--- src/rtl/dau_instr_arb_pkg.sv ---
// Shared definitions for the BCDU instruction-port arbiter: FSM state
// encodings, instruction width and the NOP word driven while no requester
// owns the port.
package dau_instr_arb_pkg;

    localparam int INSTR_W = 16;

    // Arbiter FSM states
    typedef enum logic [1:0] {
        S_IDLE = 2'd0,
        S_OWN  = 2'd1,
        S_GAP  = 2'd2
    } arb_state_e;

    // BCDU NOP opcode (top nibble) with zero operands
    localparam logic [3:0]         OP_NOP    = 4'h0;
    localparam logic [INSTR_W-1:0] INSTR_NOP = {OP_NOP, 12'h000};

endpackage

--- src/rtl/dau_instr_arb_rr_pick.sv ---
// rr_pick: combinational round-robin picker. Scans the request vector
// starting at the pointer, wrapping modulo N_REQ, and returns the first
// requester found as a one-hot vector plus a found flag.
module rr_pick
    import dau_instr_arb_pkg::*;
#(
    parameter int N_REQ = 4
) (
    input  logic [N_REQ-1:0]         i_req,
    input  logic [$clog2(N_REQ)-1:0] i_ptr,
    output logic [N_REQ-1:0]         o_winner,
    output logic                     o_found
);

    localparam int PW = $clog2(N_REQ);

    logic [PW:0]   sum;
    logic [PW-1:0] idx;

    // First requesting index at or after the pointer, modulo N_REQ
    always_comb begin
        // NOTE: every variable gets a default before any conditional
        // assignment, so no path leaves it unassigned and no latch appears.
        o_winner = '0;
        o_found  = 1'b0;
        sum      = '0;
        idx      = '0;
        for (int i = 0; i < N_REQ; i++) begin
            sum = {1'b0, i_ptr} + (PW+1)'(i);
            if (sum >= (PW+1)'(N_REQ)) begin
                sum = sum - (PW+1)'(N_REQ);
            end
            idx = sum[PW-1:0];
            if (!o_found && i_req[idx]) begin
                o_winner[idx] = 1'b1;
                o_found       = 1'b1;
            end
        end
    end

endmodule

--- src/rtl/dau_instr_arb.sv ---
// dau_instr_arb: round-robin ownership arbiter that lets N_REQ sequencers
// share one BCDU instruction port. A requester owns the port for a whole
// instruction sequence; a one-cycle gap separates consecutive owners.
// Optional ownership watchdog (and o_timeout port) when DAU_ARB_TIMEOUT_EN
// is defined.
module dau_instr_arb
    import dau_instr_arb_pkg::*;
#(
    parameter int N_REQ       = 4,
    parameter int TIMEOUT_CYC = 255
) (
    input  logic                       i_clk,
    input  logic                       i_rst,
    input  logic [N_REQ-1:0]           i_req,
    input  logic [N_REQ-1:0]           i_instr_valid,
    input  logic [INSTR_W*N_REQ-1:0]   i_instr,
    output logic [N_REQ-1:0]           o_instr_accept,
    output logic [N_REQ-1:0]           o_gnt,
    output logic                       o_instr_valid,
    output logic [INSTR_W-1:0]         o_instr,
    input  logic                       i_instr_accept,
    output logic                       o_busy,
    output logic                       o_proto_err
`ifdef DAU_ARB_TIMEOUT_EN
    ,
    output logic                       o_timeout
`endif
);

    localparam int PW = $clog2(N_REQ);

    if (N_REQ < 2 || N_REQ > 8 || TIMEOUT_CYC < 1) begin : g_bad_cfg
        $error("dau_instr_arb: unsupported N_REQ/TIMEOUT_CYC");
    end

    arb_state_e         state_q, state_d;
    logic [PW-1:0]      owner_q, owner_d;
    logic [PW-1:0]      ptr_q, ptr_d;
    logic               proto_err_q, proto_err_d;
    logic [PW-1:0]      pick_idx;
    logic [N_REQ-1:0]   pick_onehot;
    logic               pick_found;
    logic [N_REQ-1:0]   gnt_vec;
    logic               release_now;
    logic               wd_expire;
    logic [INSTR_W-1:0] slice [N_REQ];

    for (genvar k = 0; k < N_REQ; k++) begin : g_slice
        assign slice[k] = i_instr[k*INSTR_W +: INSTR_W];
    end

    rr_pick #(.N_REQ(N_REQ)) u_rr_pick (
        .i_req    (i_req),
        .i_ptr    (ptr_q),
        .o_winner (pick_onehot),
        .o_found  (pick_found)
    );

    // Convert the one-hot winner into an owner index
    always_comb begin
        pick_idx = '0;
        for (int i = 0; i < N_REQ; i++) begin
            if (pick_onehot[i]) pick_idx = PW'(i);
        end
    end

    // Grant vector: one-hot owner while in S_OWN, zero otherwise
    always_comb begin
        gnt_vec = '0;
        if (state_q == S_OWN) gnt_vec[owner_q] = 1'b1;
    end

`ifdef DAU_ARB_TIMEOUT_EN
    localparam int WD_W = $clog2(TIMEOUT_CYC + 1);

    logic [WD_W-1:0] wd_q, wd_d;
    logic            accepted;
    logic            timeout_q;

    assign accepted  = o_instr_valid & i_instr_accept;
    assign wd_expire = (state_q == S_OWN) && !accepted &&
                       (wd_q == WD_W'(TIMEOUT_CYC - 1));

    // Watchdog next value: count idle owner cycles, clear on any accept
    always_comb begin
        wd_d = '0;
        if (state_q == S_OWN && !accepted) wd_d = wd_q + 1'b1;
    end

    // Watchdog counter and one-cycle timeout pulse
    always_ff @(posedge i_clk) begin
        if (i_rst) begin
            wd_q      <= '0;
            timeout_q <= 1'b0;
        end else begin
            wd_q      <= wd_d;
            timeout_q <= wd_expire;
        end
    end

    assign o_timeout = timeout_q;
`else
    assign wd_expire = 1'b0;
`endif

    // Owner is done when it has dropped both request and valid (or watchdog fired)
    assign release_now = (state_q == S_OWN) &&
                         ((!i_req[owner_q] && !i_instr_valid[owner_q]) || wd_expire);

    // Next-state, owner, pointer and sticky protocol-error logic
    always_comb begin
        state_d     = state_q;
        owner_d     = owner_q;
        ptr_d       = ptr_q;
        proto_err_d = proto_err_q | (|(i_instr_valid & ~gnt_vec));
        case (state_q)
            S_IDLE: begin
                if (pick_found) begin
                    state_d = S_OWN;
                    owner_d = pick_idx;
                end
            end
            S_OWN: begin
                if (release_now) begin
                    state_d = S_GAP;
                    ptr_d   = (owner_q == PW'(N_REQ - 1)) ? '0 : owner_q + 1'b1;
                end
            end
            S_GAP:   state_d = S_IDLE;
            default: state_d = S_IDLE;
        endcase
    end

    // State, owner, pointer and error registers
    always_ff @(posedge i_clk) begin
        // NOTE: sequential state uses non-blocking assignments so every
        // register samples pre-edge values regardless of statement order.
        if (i_rst) begin
            state_q     <= S_IDLE;
            owner_q     <= '0;
            ptr_q       <= '0;
            proto_err_q <= 1'b0;
        end else begin
            state_q     <= state_d;
            owner_q     <= owner_d;
            ptr_q       <= ptr_d;
            proto_err_q <= proto_err_d;
        end
    end

    // Instruction path: forward the owner's port in S_OWN, NOP otherwise
    always_comb begin
        o_instr_valid  = 1'b0;
        o_instr        = INSTR_NOP;
        o_instr_accept = '0;
        if (state_q == S_OWN) begin
            o_instr_valid           = i_instr_valid[owner_q];
            o_instr                 = slice[owner_q];
            o_instr_accept[owner_q] = i_instr_accept;
        end
    end

    assign o_gnt       = gnt_vec;
    assign o_busy      = (state_q == S_OWN);
    assign o_proto_err = proto_err_q;

endmodule

--- config.mk ---
export PLATFORM = asap7
export DESIGN_NAME = dau_instr_arb
export DESIGN_NICKNAME = d
export VERILOG_FILES = /design/src/rtl/dau_instr_arb_pkg.sv /design/src/rtl/dau_instr_arb_rr_pick.sv /design/src/rtl/dau_instr_arb.sv
export SDC_FILE = /design/constraint.sdc
export NUM_CORES = 1
export LEC_CHECK = 0
export BUFFER_PORTS_ARGS = -buffer_cell BUFx2_ASAP7_75t_R
export CAP_MARGIN = 40
export CORE_ASPECT_RATIO = 0.5
export CORE_MARGIN = 0.5
export CORE_UTILIZATION = 45
export CORNER = WC
export CTS_CLUSTER_DIAMETER = 20
export DETAILED_ROUTE_END_ITERATION = 10
export PLACE_DENSITY_LB_ADDON = 0.3
export SYNTH_ARGS = -nofsm -noshare
export SYNTH_HDL_FRONTEND = slang
export SYNTH_SLANG_ARGS = --single-unit
--- constraint.sdc ---
# times in ps, capacitances in fF
create_clock -name i_clk -period 730 [get_ports i_clk]
set_clock_uncertainty 15 [all_clocks]
set_input_delay 36.5 -clock i_clk [delete_from_list [all_inputs] [get_ports i_clk]]
set_output_delay 36.5 -clock i_clk [all_outputs]
set_load 2 [all_outputs]
==> flow_summary.rst, run 1 <==
.. list-table::
   :header-rows: 1

   * - Metric
     - Value
   * - Switching component of the power
     - 0.02583 mW
   * - Proportion of power drawn by combinational gates
     - 0.704
   * - Category of the critical setup timing path
     - reg2out
   * - Slew of the pin with the lowest slew margin
     - around 220 ps
   * - Setup tns final
     - 0 ps
   * - Hold/Removal Path Class
     - in2reg
   * - DRT iter0 DRCs
     - 53
   * - Fraction of post-synthesis cell area in the top cell type by area
     - 0.1573
   * - Post-detailed-route via-to-cell ratio
     - 6.481
   * - Peak supply drop
     - 0.0008463 V
   * - Max Fanout on Critical Path
     - 29
   * - Setup violators final
     - 0
   * - Core box area
     - 43.62 µm²
   * - Data arrival time of the worst path
     - 505 ps
   * - Most area-consuming cells after synthesis
     - AND2x2, AO21x1, OA211x2, BUFx2, DFFHQNx1
   * - Design Power
     - slightly below 0.07 mW
   * - Vias in the first global route
     - 2028
   * - Headroom to the max-slew limit
     - 0.3197
   * - Share of power burned in the clock network
     - 0.107
   * - Signed area change from the synthesized netlist to the final layout
     - 28.56%
   * - Status
     - complete, no violations
   * - Sequential area share after synthesis
     - 0.09922
   * - Top-Level Pins
     - 102
   * - Worst-Skew Late Latency
     - around 54 ps
   * - Top cell family by delay on the critical path
     - flip-flops
   * - Period Utilization, post-route
     - 0.7625
   * - Leftover overflow at the end of global routing
     - 0
   * - HPWL after DPL
     - 381.9 µm
   * - Clock Sinks
     - 7
   * - Pre-antenna DRT Iters
     - 2
   * - Internal cell power
     - 0.04278 mW
   * - Number of buffers between clock root and the deepest sink
     - 2
   * - Nature of the critical path startpoint
     - register
   * - Final Max Slew Viols
     - 0
   * - Die ar.
     - 61.06 µm²
   * - First-pass GRT wire length
     - between 700 and 800 µm
   * - Final RePlAce weighted congestion
     - 0.5329
   * - Antenna cell count
     - 0
   * - Leakage power total
     - 333.7 nW
   * - Fill cell total of the finished layout
     - 268
   * - CTS tree
     - done
   * - Most Frequent Cell on Critical Path
     - BUFx2
   * - Horizontal die dimension
     - 10.56 µm
   * - Total of flip-flops plus latches after synthesis
     - 7
   * - Residual antenna-violating net count after detailed routing
     - 0
   * - Buf+Inv Stages, Crit Path
     - 2
   * - Overall Global Routing Usage
     - 0.09372
   * - Nets@finish
     - 358
   * - Library cell contributing the largest single delay on the critical path
     - DFFHQNx2
   * - Gate count after technology mapping
     - between 200 and 250
   * - Max Clk Rate
     - 1797 MHz
   * - Proportion of power drawn by flip-flops and latches
     - 0.189
   * - Rows
     - 17
   * - Largest net degree at the start of global routing
     - 37
   * - Total Routed Length
     - approximately 470 µm
   * - Share of the core filled with cells in the final layout
     - 0.6063
   * - Cell with the most instances after synthesis
     - AND2x2
   * - Dominant register cell in the synthesized netlist
     - DFFHQNx1
   * - Fin crit period
     - 556.6 ps
   * - Library cell occupying the most area in the post-synthesis netlist
     - AND2x2
   * - Areal power density over the cells
     - 2607 nW/µm²
   * - Total number of vias
     - 2048
   * - DRC violation count after routing
     - 0
   * - Layout cell share with drive strength beyond 1
     - 0.6915
   * - DIE HEIGHT
     - slightly below 6 µm
   * - Routed len/inst
     - 1.491 µm
   * - CP peak stage delay
     - between 150 and 200 ps
   * - Number of synthesis warnings
     - 1
   * - Distinct cells, synth
     - 27
   * - Post-synthesis async set-or-reset flop share
     - 0
   * - Count of input and output buffers
     - slightly above 100
   * - Clock-pin slew on the worst setup and hold paths
     - 22 ps
   * - Required time of the critical path
     - a little under 700 ps
   * - Nets in the synthesized netlist
     - between 200 and 300
   * - CTS H-tree lvls
     - 1
   * - Avg Synthesized Cell Area
     - 0.09750 µm²
   * - Max-cap check violation count
     - 0
   * - Setup repair after global routing missed its margin
     - no
   * - Synthesized cell area
     - 20.57 µm²
   * - Clock root cell
     - BUFx2
   * - Net Sw Frac
     - 0.3746
   * - Starting density of the core
     - 0.4716
   * - Leading post-synthesis cells by instance count
     - AND2x2, AO21x1, BUFx2, OR2x2, OA211x2
   * - Post-CTS setup buffers
     - 0
   * - Number of endpoints with negative hold slack in the final report
     - 0
   * - Total clock buffers created by CTS
     - 3
   * - Crit end category
     - output port
   * - Ordered list of cells on the worst path
     - BUFx2 > AND2x2 > AO21x1 > OR2x2 > OA211x2 > BUFx2
state kept, by name, indices dropped and copies added, names as in the netlist:
register and cells:
ptr_q 2, owner_q 2, o_proto_err 1, state_q 2
cell type report:
cell class	instances	area (µm²)	area share
inverters	15	0.6853	0.02591
multi-input cells	152	14.84	0.5612
flip-flops and latches	7	2.056	0.07773
clock buffers	4	0.2916	0.01103
well taps	34	0.9914	0.03749
repair buffers	104	7.582	0.2867
routing by layer:
layer	vias to the layer above	wire [µm]	track usage	part of all wire
M4	78	46	0.01952	0.098
M3	144	211	0.1812	0.45
M7	-	0	0	0
M2	979	164	0.1922	0.35
M1	847	-	-	-
M6	0	0	0	0
M5	0	48	0.06724	0.10
layout by cell type, fill, tap and decap left out:
cell / n
AND4x1: 3
NAND2x1: 2
XNOR2x2: 1
INVx3: 1
DFFHQNx1: 6
INVx1: 14
OA21x2: 2
AOI21x1: 4
OAI21x1: 4
AOI221x1: 1
OR3x1: 3
AND2x2: 37
OA31x2: 1
OR4x1: 5
OR2x2: 23
OA211x2: 21
DFFHQNx2: 1
NAND3x1: 1
BUFx2: 108
NOR3x1: 1
NOR2x1: 2
AO21x1: 36
OR5x1: 1
AND3x1: 2
AO32x1: 2
final timing paths:
path                     from           to  slack (ps)  cells after the start
min reg2reg       o_proto_err  o_proto_err          83                      3
max                owner_q[1]   o_instr[3]         173                      6
max reg2reg        owner_q[1]     ptr_q[1]         265                      4
min          i_instr_valid[3]  o_proto_err          10                      3
power by group through the flow:
stage | sequential [mW] | clock (mW) | combinational [mW]
detailed placement | 0.0134 | 0 | 0.0486
global route | 0.0132 | 0.00810 | 0.0507
finish | 0.0130 | 0.00738 | 0.0485
floorplan | 0.0115 | 0 | 0.0440
CTS | 0.0131 | 0.00754 | 0.0487
global placement | 0.0133 | 0 | 0.0481
kinds of logic after synthesis:
group / Yosys count / synth area share
buffers and inverters: 52 / 0.1793
AND/OR/NAND/NOR: 80 / 0.3544
XOR/XNOR: 1 / 0.007796
AO/OA/AOI/OAI: 71 / 0.3593
flip-flops: 7 / 0.09922
repair_timing:
item                      in CTS  in global routing
hold buffers                   1                  0
resized for setup              0                  0
hold endpoints to repair       1                  0
through the flow:
stage          hold WS (ps)  area (µm²)  setup WS (ps)  instances
6_report              9.845       26.45          173.4        316
5_1_grt               6.536       26.45          153.6        316
4_1_cts               8.998       26.45          172.6        316
3_5_place_dp          59.23       26.08          236.4        311
3_3_place_gp          58.90       26.08          241.9        311
2_1_floorplan         36.63       20.57          339.5        211
worst min-delay path: stages:
cell and delay, ps:
BUFx2 27, AOI221x1 20, AOI21x1 14
Power figures use the tool's default switching activity.
==> run 2, diff against run 1 <==
Clock period 730 ps to 570 ps, I/O delays scaled along.
==> run 2 against run 1 <==
Total power rose by 30%. Hold slack got worse by 7.6 ps. Final area rose by 0.83%. First-iteration DRC count fell by 36%. Register-to-register slack got worse by 150 ps. Sequential share of layout area fell by 0.064 points. Clock-buffer cell count did not move. Critical endpoint is now o_instr_valid. Largest cell class unchanged. Largest power group unchanged. Highest routed layer unchanged.
==> flow_summary.rst, run 2 (synthesis gave the netlist of run 1 again) <==
.. list-table::
   :header-rows: 1

   * - Metric
     - Value
   * - Required time of the critical path
     - 527 ps (was 679 ps)
   * - Total clock buffers created by CTS
     - 3 (unchanged)
   * - Buf+Inv Stages, Crit Path
     - 2 (unchanged)
   * - Fill cell total of the finished layout
     - 276 (was 268)
   * - Clock root cell
     - BUFx2 (unchanged)
   * - Layout cell share with drive strength beyond 1
     - 0.6937 (was 0.6915)
   * - Fin crit period
     - 509.8 ps
   * - Count of input and output buffers
     - 101 (unchanged)
   * - Routed len/inst
     - 1.491 µm (about the same)
   * - Signed area change from the synthesized netlist to the final layout
     - 29.63% (was 28.56%)
   * - Number of buffers between clock root and the deepest sink
     - 2 (unchanged)
   * - Top cell family by delay on the critical path
     - flip-flops (unchanged)
   * - Max Fanout on Critical Path
     - 24 (was 29)
   * - Most common library cell in the layout ignoring fill and taps
     - BUFx2 (unchanged)
   * - Top-Level Pins
     - 102 (unchanged)
   * - Fin Hold WS
     - 2.265 ps (was 9.845 ps)
   * - Die ar.
     - 61.06 µm² (unchanged)
   * - Core box area
     - 43.62 µm² (unchanged)
   * - CP peak stage delay
     - 146 ps (was 155 ps)
   * - Clock Sinks
     - 7 (unchanged)
   * - Hold/Removal Path Class
     - in2reg (unchanged)
   * - DRC violation count after routing
     - 0 (unchanged)
   * - Layer with the highest usage after global routing
     - M2 (unchanged)
   * - Category of the critical setup timing path
     - reg2out (unchanged)
   * - Nets@finish
     - 360 (was 358)
   * - Nature of the critical path startpoint
     - register (unchanged)
   * - Leakage power total
     - 338.5 nW (was 333.7 nW)
   * - Setup tns final
     - 0 ps (unchanged)
   * - Placement Setup Slack
     - 111.3 ps (was 236.4 ps)
   * - Residual antenna-violating net count after detailed routing
     - 0 (unchanged)
   * - Post-CTS setup buffers
     - 0 (unchanged)
   * - Largest net degree at the start of global routing
     - 37 (unchanged)
   * - M3 Usage GRT
     - 0.1828 (was 0.1812)
   * - Rows
     - 17 (unchanged)
   * - DRT iter0 DRCs
     - 34 (was 53)
   * - Setup violators final
     - 0 (unchanged)
   * - Status
     - complete, no violations (unchanged)
   * - Total Routed Length
     - 474 µm (was 471 µm)
   * - Most frequent cells in the layout
     - BUFx2, AND2x2, AO21x1, OR2x2, OA211x2 (unchanged)
   * - Clock-pin slew on the worst setup and hold paths
     - 24 ps (was 22 ps)
   * - Areal power density over the cells
     - 3350 nW/µm² (was 2607 nW/µm²)
   * - Crit end category
     - output port (unchanged)
   * - Setup repair after global routing missed its margin
     - no (unchanged)
   * - M4 track demand over resource in global routing
     - 0.02490 (was 0.01952)
   * - Period Utilization, post-route
     - 0.8944
   * - Ordered list of cells on the worst path
     - BUFx6f > AND2x2 > AO21x1 > OR2x2 > OA211x2 > BUFx2 (was BUFx2 > AND2x2 > AO21x1 > OR2x2 > OA211x2 > BUFx2)
   * - Max Clk Rate
     - 1962 MHz
   * - Number of endpoints with negative hold slack in the final report
     - 0 (unchanged)
   * - Leftover overflow at the end of global routing
     - 0 (unchanged)
   * - Peak supply drop
     - 0.001126 V (was 0.0008463 V)
   * - Data arrival time of the worst path
     - 466 ps (was 505 ps)
   * - Horizontal die dimension
     - 10.56 µm (unchanged)
   * - Resized cells post-CTS
     - 0 (unchanged)
   * - Starting density of the core
     - 0.4716 (unchanged)
   * - Overall Global Routing Usage
     - 0.09383 (was 0.09372)
   * - Post-detailed-route via-to-cell ratio
     - 6.538 (was 6.481)
   * - Registers with the most flip-flops
     - owner_q: 2 flops, ptr_q: 2 flops, state_q: 2 flops (unchanged)
   * - Worst path setup slack after routing
     - 60.20 ps (was 173.4 ps)
   * - First-pass GRT wire length
     - 763 µm (was 762 µm)
   * - Max-cap check violation count
     - 0 (unchanged)
   * - Final RePlAce weighted congestion
     - 0.5365 (was 0.5329)
   * - DIE HEIGHT
     - 5.781 µm (unchanged)
   * - Vias in the first global route
     - 2046 (was 2028)
   * - Antenna cell count
     - 0 (unchanged)
   * - CTS H-tree lvls
     - 1 (unchanged)
   * - CTS tree
     - done (unchanged)
   * - HPWL after DPL
     - 393.9 µm (was 381.9 µm)
   * - Slew of the pin with the lowest slew margin
     - 197.8 ps (was 217.7 ps)
   * - Headroom to the max-slew limit
     - 0.3819 (was 0.3197)
   * - Library cell contributing the largest single delay on the critical path
     - DFFHQNx2 (unchanged)
   * - Pre-antenna DRT Iters
     - 3 (was 2)
   * - Global-route track usage on M2
     - 0.1921 (was 0.1922)
   * - Final Max Slew Viols
     - 0 (unchanged)
   * - Total number of vias
     - 2079 (was 2048)
   * - Worst-Skew Late Latency
     - 55 ps (was 54 ps)
-- run 2: cell types whose count changed in the layout (fill, tap and decap cells not counted) --
| cell | delta |
|---|---|
| BUFx2 | +1 |
| BUFx6f | +1 |
-- run 2: final cells by class --
type / instances / area [µm²] / area share
multi-input cells: 152 / 14.84 / 0.5566
clock buffers: 4 / 0.2916 / 0.01093
flip-flops and latches: 7 / 2.056 / 0.07709
well taps: 34 / 0.9914 / 0.03718
inverters: 15 / 0.6853 / 0.02570
repair buffers: 106 / 7.800 / 0.2925
-- run 2: path summary, 6_finish.rpt --
path	start	endpoint	slack, ps	cells after the start
max reg2reg	owner_q[1]	ptr_q[1]	111	5
max	owner_q[1]	o_instr_valid	60	6
min	i_instr_valid[3]	o_proto_err	2	3
min reg2reg	o_proto_err	o_proto_err	84	3
-- run 2: metrics by stage --
stage          instances  utilization  total power, mW  cell area (µm²)
2_1_floorplan        211            -          0.07109            20.57
3_3_place_gp         313       0.6029          0.07914            26.30
3_5_place_dp         313       0.6029          0.07994            26.30
4_1_cts              318       0.6113          0.08979            26.67
5_1_grt              318       0.6113          0.09328            26.67
6_report             318       0.6113          0.08933            26.67
-- run 2: report_power, final --
group	internal [mW]	total (mW)	switching [mW]
clock network	0.00549	0.00984	0.00434
logic	0.0362	0.0626	0.0261
registers	0.0136	0.0169	0.00322
-- run 2: worst register-to-register path: stages (launching register included) --
cell      delay, ps
DFFHQNx2        146
BUFx6f           67
OR3x1            50
OA211x2          65
OR5x1            82
OAI21x1          16
-- run 2: repair_timing --
| item | in CTS | in global routing |
|---|---|---|
| endpoints found under the setup margin | 0 | 0 |
| hold buffers | 1 | 0 |
| endpoints found under the hold margin | 1 | 0 |
-- run 2: per-layer routing --
layer | share of wire | vias to the layer above | wire length [µm]
M1 | - | 851 | -
M2 | 0.33 | 978 | 156
M3 | 0.46 | 168 | 216
M4 | 0.11 | 82 | 54
M5 | 0.097 | 0 | 46
M6 | 0 | 0 | 0
M7 | 0 | - | 0
==> run 3, diff against run 2 <==
Settings changed: CTS_BUF_LIST set to BUFx4_ASAP7_75t_R BUFx8_ASAP7_75t_R BUFx16f_ASAP7_75t_R.
==> run 3 against run 2 <==
Global-route usage about the same. Cell count up 0.31%. Total power increased by 5.0%. Via count up 0.24%. Wire length is 0.63% higher. Clock-buffer cell count did not move. Register-to-register slack about the same. Final area up 0.71%. Critical path type unchanged.
==> flow_summary.rst, run 3 (synthesis gave the netlist of run 1 again) <==
.. list-table::
   :header-rows: 1

   * - Metric
     - Value
   * - Resized cells post-CTS
     - 0 (unchanged)
   * - Post-detailed-route via-to-cell ratio
     - 6.533 (was 6.538)
   * - Overall Global Routing Usage
     - 0.09431 (was 0.09383)
   * - Clock-pin slew on the worst setup and hold paths
     - 19 ps (was 24 ps)
   * - Horizontal die dimension
     - 10.56 µm (unchanged)
   * - Count of input and output buffers
     - 101 (unchanged)
   * - First-pass GRT wire length
     - 767 µm (was 763 µm)
   * - Period Utilization, post-route
     - 0.9107 (was 0.8944)
   * - Largest net degree at the start of global routing
     - 37 (unchanged)
   * - Hold Path Depth
     - 4 (was 3)
   * - Launch instance of the worst min-delay path
     - i_instr_valid[3] (unchanged)
   * - Register cell area after layout
     - 2.056 µm² (unchanged)
   * - Hold/Removal Path Class
     - in2reg (unchanged)
   * - Fill cell total of the finished layout
     - 277 (was 276)
   * - Total Routed Length
     - 477 µm (was 474 µm)
   * - Number of endpoints with negative hold slack in the final report
     - 0 (unchanged)
   * - Path depth of the worst reg2reg path
     - 5 (unchanged)
   * - Top-Level Pins
     - 102 (unchanged)
   * - DRT iter0 DRCs
     - 32 (was 34)
   * - Status
     - complete, no violations (unchanged)
   * - Clock Sinks
     - 7 (unchanged)
   * - Share of power burned in the clock network
     - 0.150 (was 0.110)
   * - HPWL after DPL
     - 393.9 µm (unchanged)
   * - Pre-antenna DRT Iters
     - 3 (unchanged)
   * - Endpoint of the worst hold-timing path
     - o_proto_err (unchanged)
   * - Multi-input logic area
     - 14.84 µm² (unchanged)
   * - Most frequent cells in the layout
     - BUFx2, AND2x2, AO21x1, OR2x2, OA211x2 (unchanged)
   * - Crit end category
     - output port (unchanged)
   * - Switching component of the power
     - 0.03368 mW (was 0.03364 mW)
   * - Setup violators final
     - 0 (unchanged)
   * - Registers with the most flip-flops
     - owner_q: 2 flops, ptr_q: 2 flops, state_q: 2 flops (unchanged)
   * - Capture instance of the worst register-to-register path
     - ptr_q[1] (unchanged)
   * - Most common library cell in the layout ignoring fill and taps
     - BUFx2 (unchanged)
   * - Category of the critical setup timing path
     - reg2out (unchanged)
   * - Headroom to the max-slew limit
     - 0.3778 (was 0.3819)
   * - Leftover overflow at the end of global routing
     - 0 (unchanged)
   * - Die ar.
     - 61.06 µm² (unchanged)
   * - DIE HEIGHT
     - 5.781 µm (unchanged)
   * - Starting density of the core
     - 0.4716 (unchanged)
   * - Max Fanout on Critical Path
     - 24 (unchanged)
   * - Total cell area at the placement stage
     - 26.30 µm² (unchanged)
   * - Setup repair after global routing missed its margin
     - no (unchanged)
   * - Fin crit period
     - 519.1 ps (was 509.8 ps)
   * - Max Clk Rate
     - 1926 MHz (was 1962 MHz)
   * - Net Sw Frac
     - 0.3592 (was 0.3765)
   * - Residual antenna-violating net count after detailed routing
     - 0 (unchanged)
   * - Final Max Slew Viols
     - 0 (unchanged)
   * - Leakage power total
     - 342.3 nW (was 338.5 nW)
   * - Nets@finish
     - 361 (was 360)
   * - Proportion of power drawn by flip-flops and latches
     - 0.180 (was 0.189)
   * - Clock root cell
     - BUFx4 (was BUFx2)
   * - Final RePlAce weighted congestion
     - 0.5365 (unchanged)
   * - Total clock buffers created by CTS
     - 3 (unchanged)
   * - Layout cell share with drive strength beyond 1
     - 0.6947 (was 0.6937)
   * - Peak supply drop
     - 0.001179 V (was 0.001126 V)
   * - Total placed cells including tap cells
     - 313 (unchanged)
   * - Signed area change from the synthesized netlist to the final layout
     - 30.55% (was 29.63%)
   * - Nature of the critical path startpoint
     - register (unchanged)
   * - Worst-Skew Late Latency
     - 66 ps (was 55 ps)
   * - Routed len/inst
     - 1.495 µm (was 1.491 µm)
   * - Register-to-register setup slack
     - 111 ps (about the same)
   * - Internal cell power
     - 0.05974 mW (was 0.05536 mW)
   * - Slew of the pin with the lowest slew margin
     - 199.1 ps (was 197.8 ps)
   * - Number of buffers between clock root and the deepest sink
     - 2 (unchanged)
   * - FF-to-FF Start
     - owner_q[1] (unchanged)
   * - Library cell contributing the largest single delay on the critical path
     - DFFHQNx2 (unchanged)
   * - Post-route cell area
     - 26.86 µm² (was 26.67 µm²)
   * - Total number of vias
     - 2084 (was 2079)
   * - Setup tns final
     - 0 ps (unchanged)
   * - Data arrival time of the worst path
     - 476 ps (was 466 ps)
   * - CTS H-tree lvls
     - 1 (unchanged)
   * - Antenna cell count
     - 0 (unchanged)
   * - Number of non-filler instances in the completed layout
     - 319 (was 318)
   * - CTS tree
     - done (unchanged)
   * - Areal power density over the cells
     - 3491 nW/µm² (was 3350 nW/µm²)
   * - Vias in the first global route
     - 2049 (was 2046)
   * - Core box area
     - 43.62 µm² (unchanged)
   * - Proportion of power drawn by combinational gates
     - 0.669 (was 0.701)
   * - Placement Setup Slack
     - 111.3 ps (unchanged)
   * - Worst path setup slack after routing
     - 50.89 ps (was 60.20 ps)
   * - Ordered list of cells on the worst path
     - BUFx6f > AND2x2 > AO21x1 > OR2x2 > OA211x2 > BUFx2 (unchanged)
   * - CP peak stage delay
     - 145 ps (was 146 ps)
   * - Required time of the critical path
     - 527 ps (about the same)
   * - Rows
     - 17 (unchanged)
   * - DRC violation count after routing
     - 0 (unchanged)
   * - Max-cap check violation count
     - 0 (unchanged)
   * - Share of the core filled with cells in the final layout
     - 0.6156 (was 0.6113)
## run 3: cell count changes in the layout (fill, tap and decap cells not counted)
cell and delta:
BUFx2 -3, BUFx4 +4
## run 3: final cells by class
type,count,area share
clock buffer,4,0.01520
inverter,15,0.02552
multi-input combinational,152,0.5527
sequential,7,0.07655
tap,34,0.03692
timing repair buffer,107,0.2932
## run 3: how the worst max path moves through the flow
stage	from	depth (start not counted)	slack, ps	endpoint
3_3_place_gp	owner_q[1]	5	117	ptr_q[1]
6_report	owner_q[1]	6	51	o_instr_valid
5_1_grt	state_q[0]	5	33	o_instr[0]
3_5_place_dp	owner_q[1]	5	111	ptr_q[1]
2_1_floorplan	state_q[0]	6	187	o_instr[12]
4_1_cts	owner_q[1]	6	53	o_instr_valid
## run 3: timing repair
item / 4_1_cts / 5_1_grt
hold endpoints to repair: 2 / 0
hold buffers: 2 / 0
setup buffers: 0 / 0
## run 3: layer usage
metal | track usage | up-vias | wire [µm]
M4 | 0.02557 | 82 | 52
M6 | 0 | 0 | 0
M2 | 0.1933 | 995 | 159
M1 | - | 853 | -
M5 | 0.06009 | 0 | 46
M7 | 0 | - | 0
M3 | 0.1833 | 154 | 218
## run 3: metrics by stage
step | power, mW | hold slack (ps)
after floorplan | 0.07109 | 28.63
after global placement | 0.07914 | 49.08
after detailed placement | 0.07994 | 49.70
after CTS | 0.09422 | 17.96
after global routing | 0.09773 | 23.11
final | 0.09376 | 19.74
## run 3: power by group through the flow
stage	logic [mW]	clock network, mW	registers (mW)
4_1_cts	0.0629	0.0144	0.0169
5_1_grt	0.0656	0.0150	0.0172
2_1_floorplan	0.0563	0	0.0148
3_5_place_dp	0.0627	0	0.0173
6_report	0.0627	0.0141	0.0169
3_3_place_gp	0.0619	0	0.0172
## run 3: worst max-delay path, delay by kind of cell, from the launching register on
| family | cells | cell delay (ps) |
|---|---|---|
| flip-flops | 1 | 145 |
| buffers and inverters | 2 | 100 |
| AO/OA/AOI/OAI | 2 | 84 |
| AND/OR/NAND/NOR | 2 | 73 |
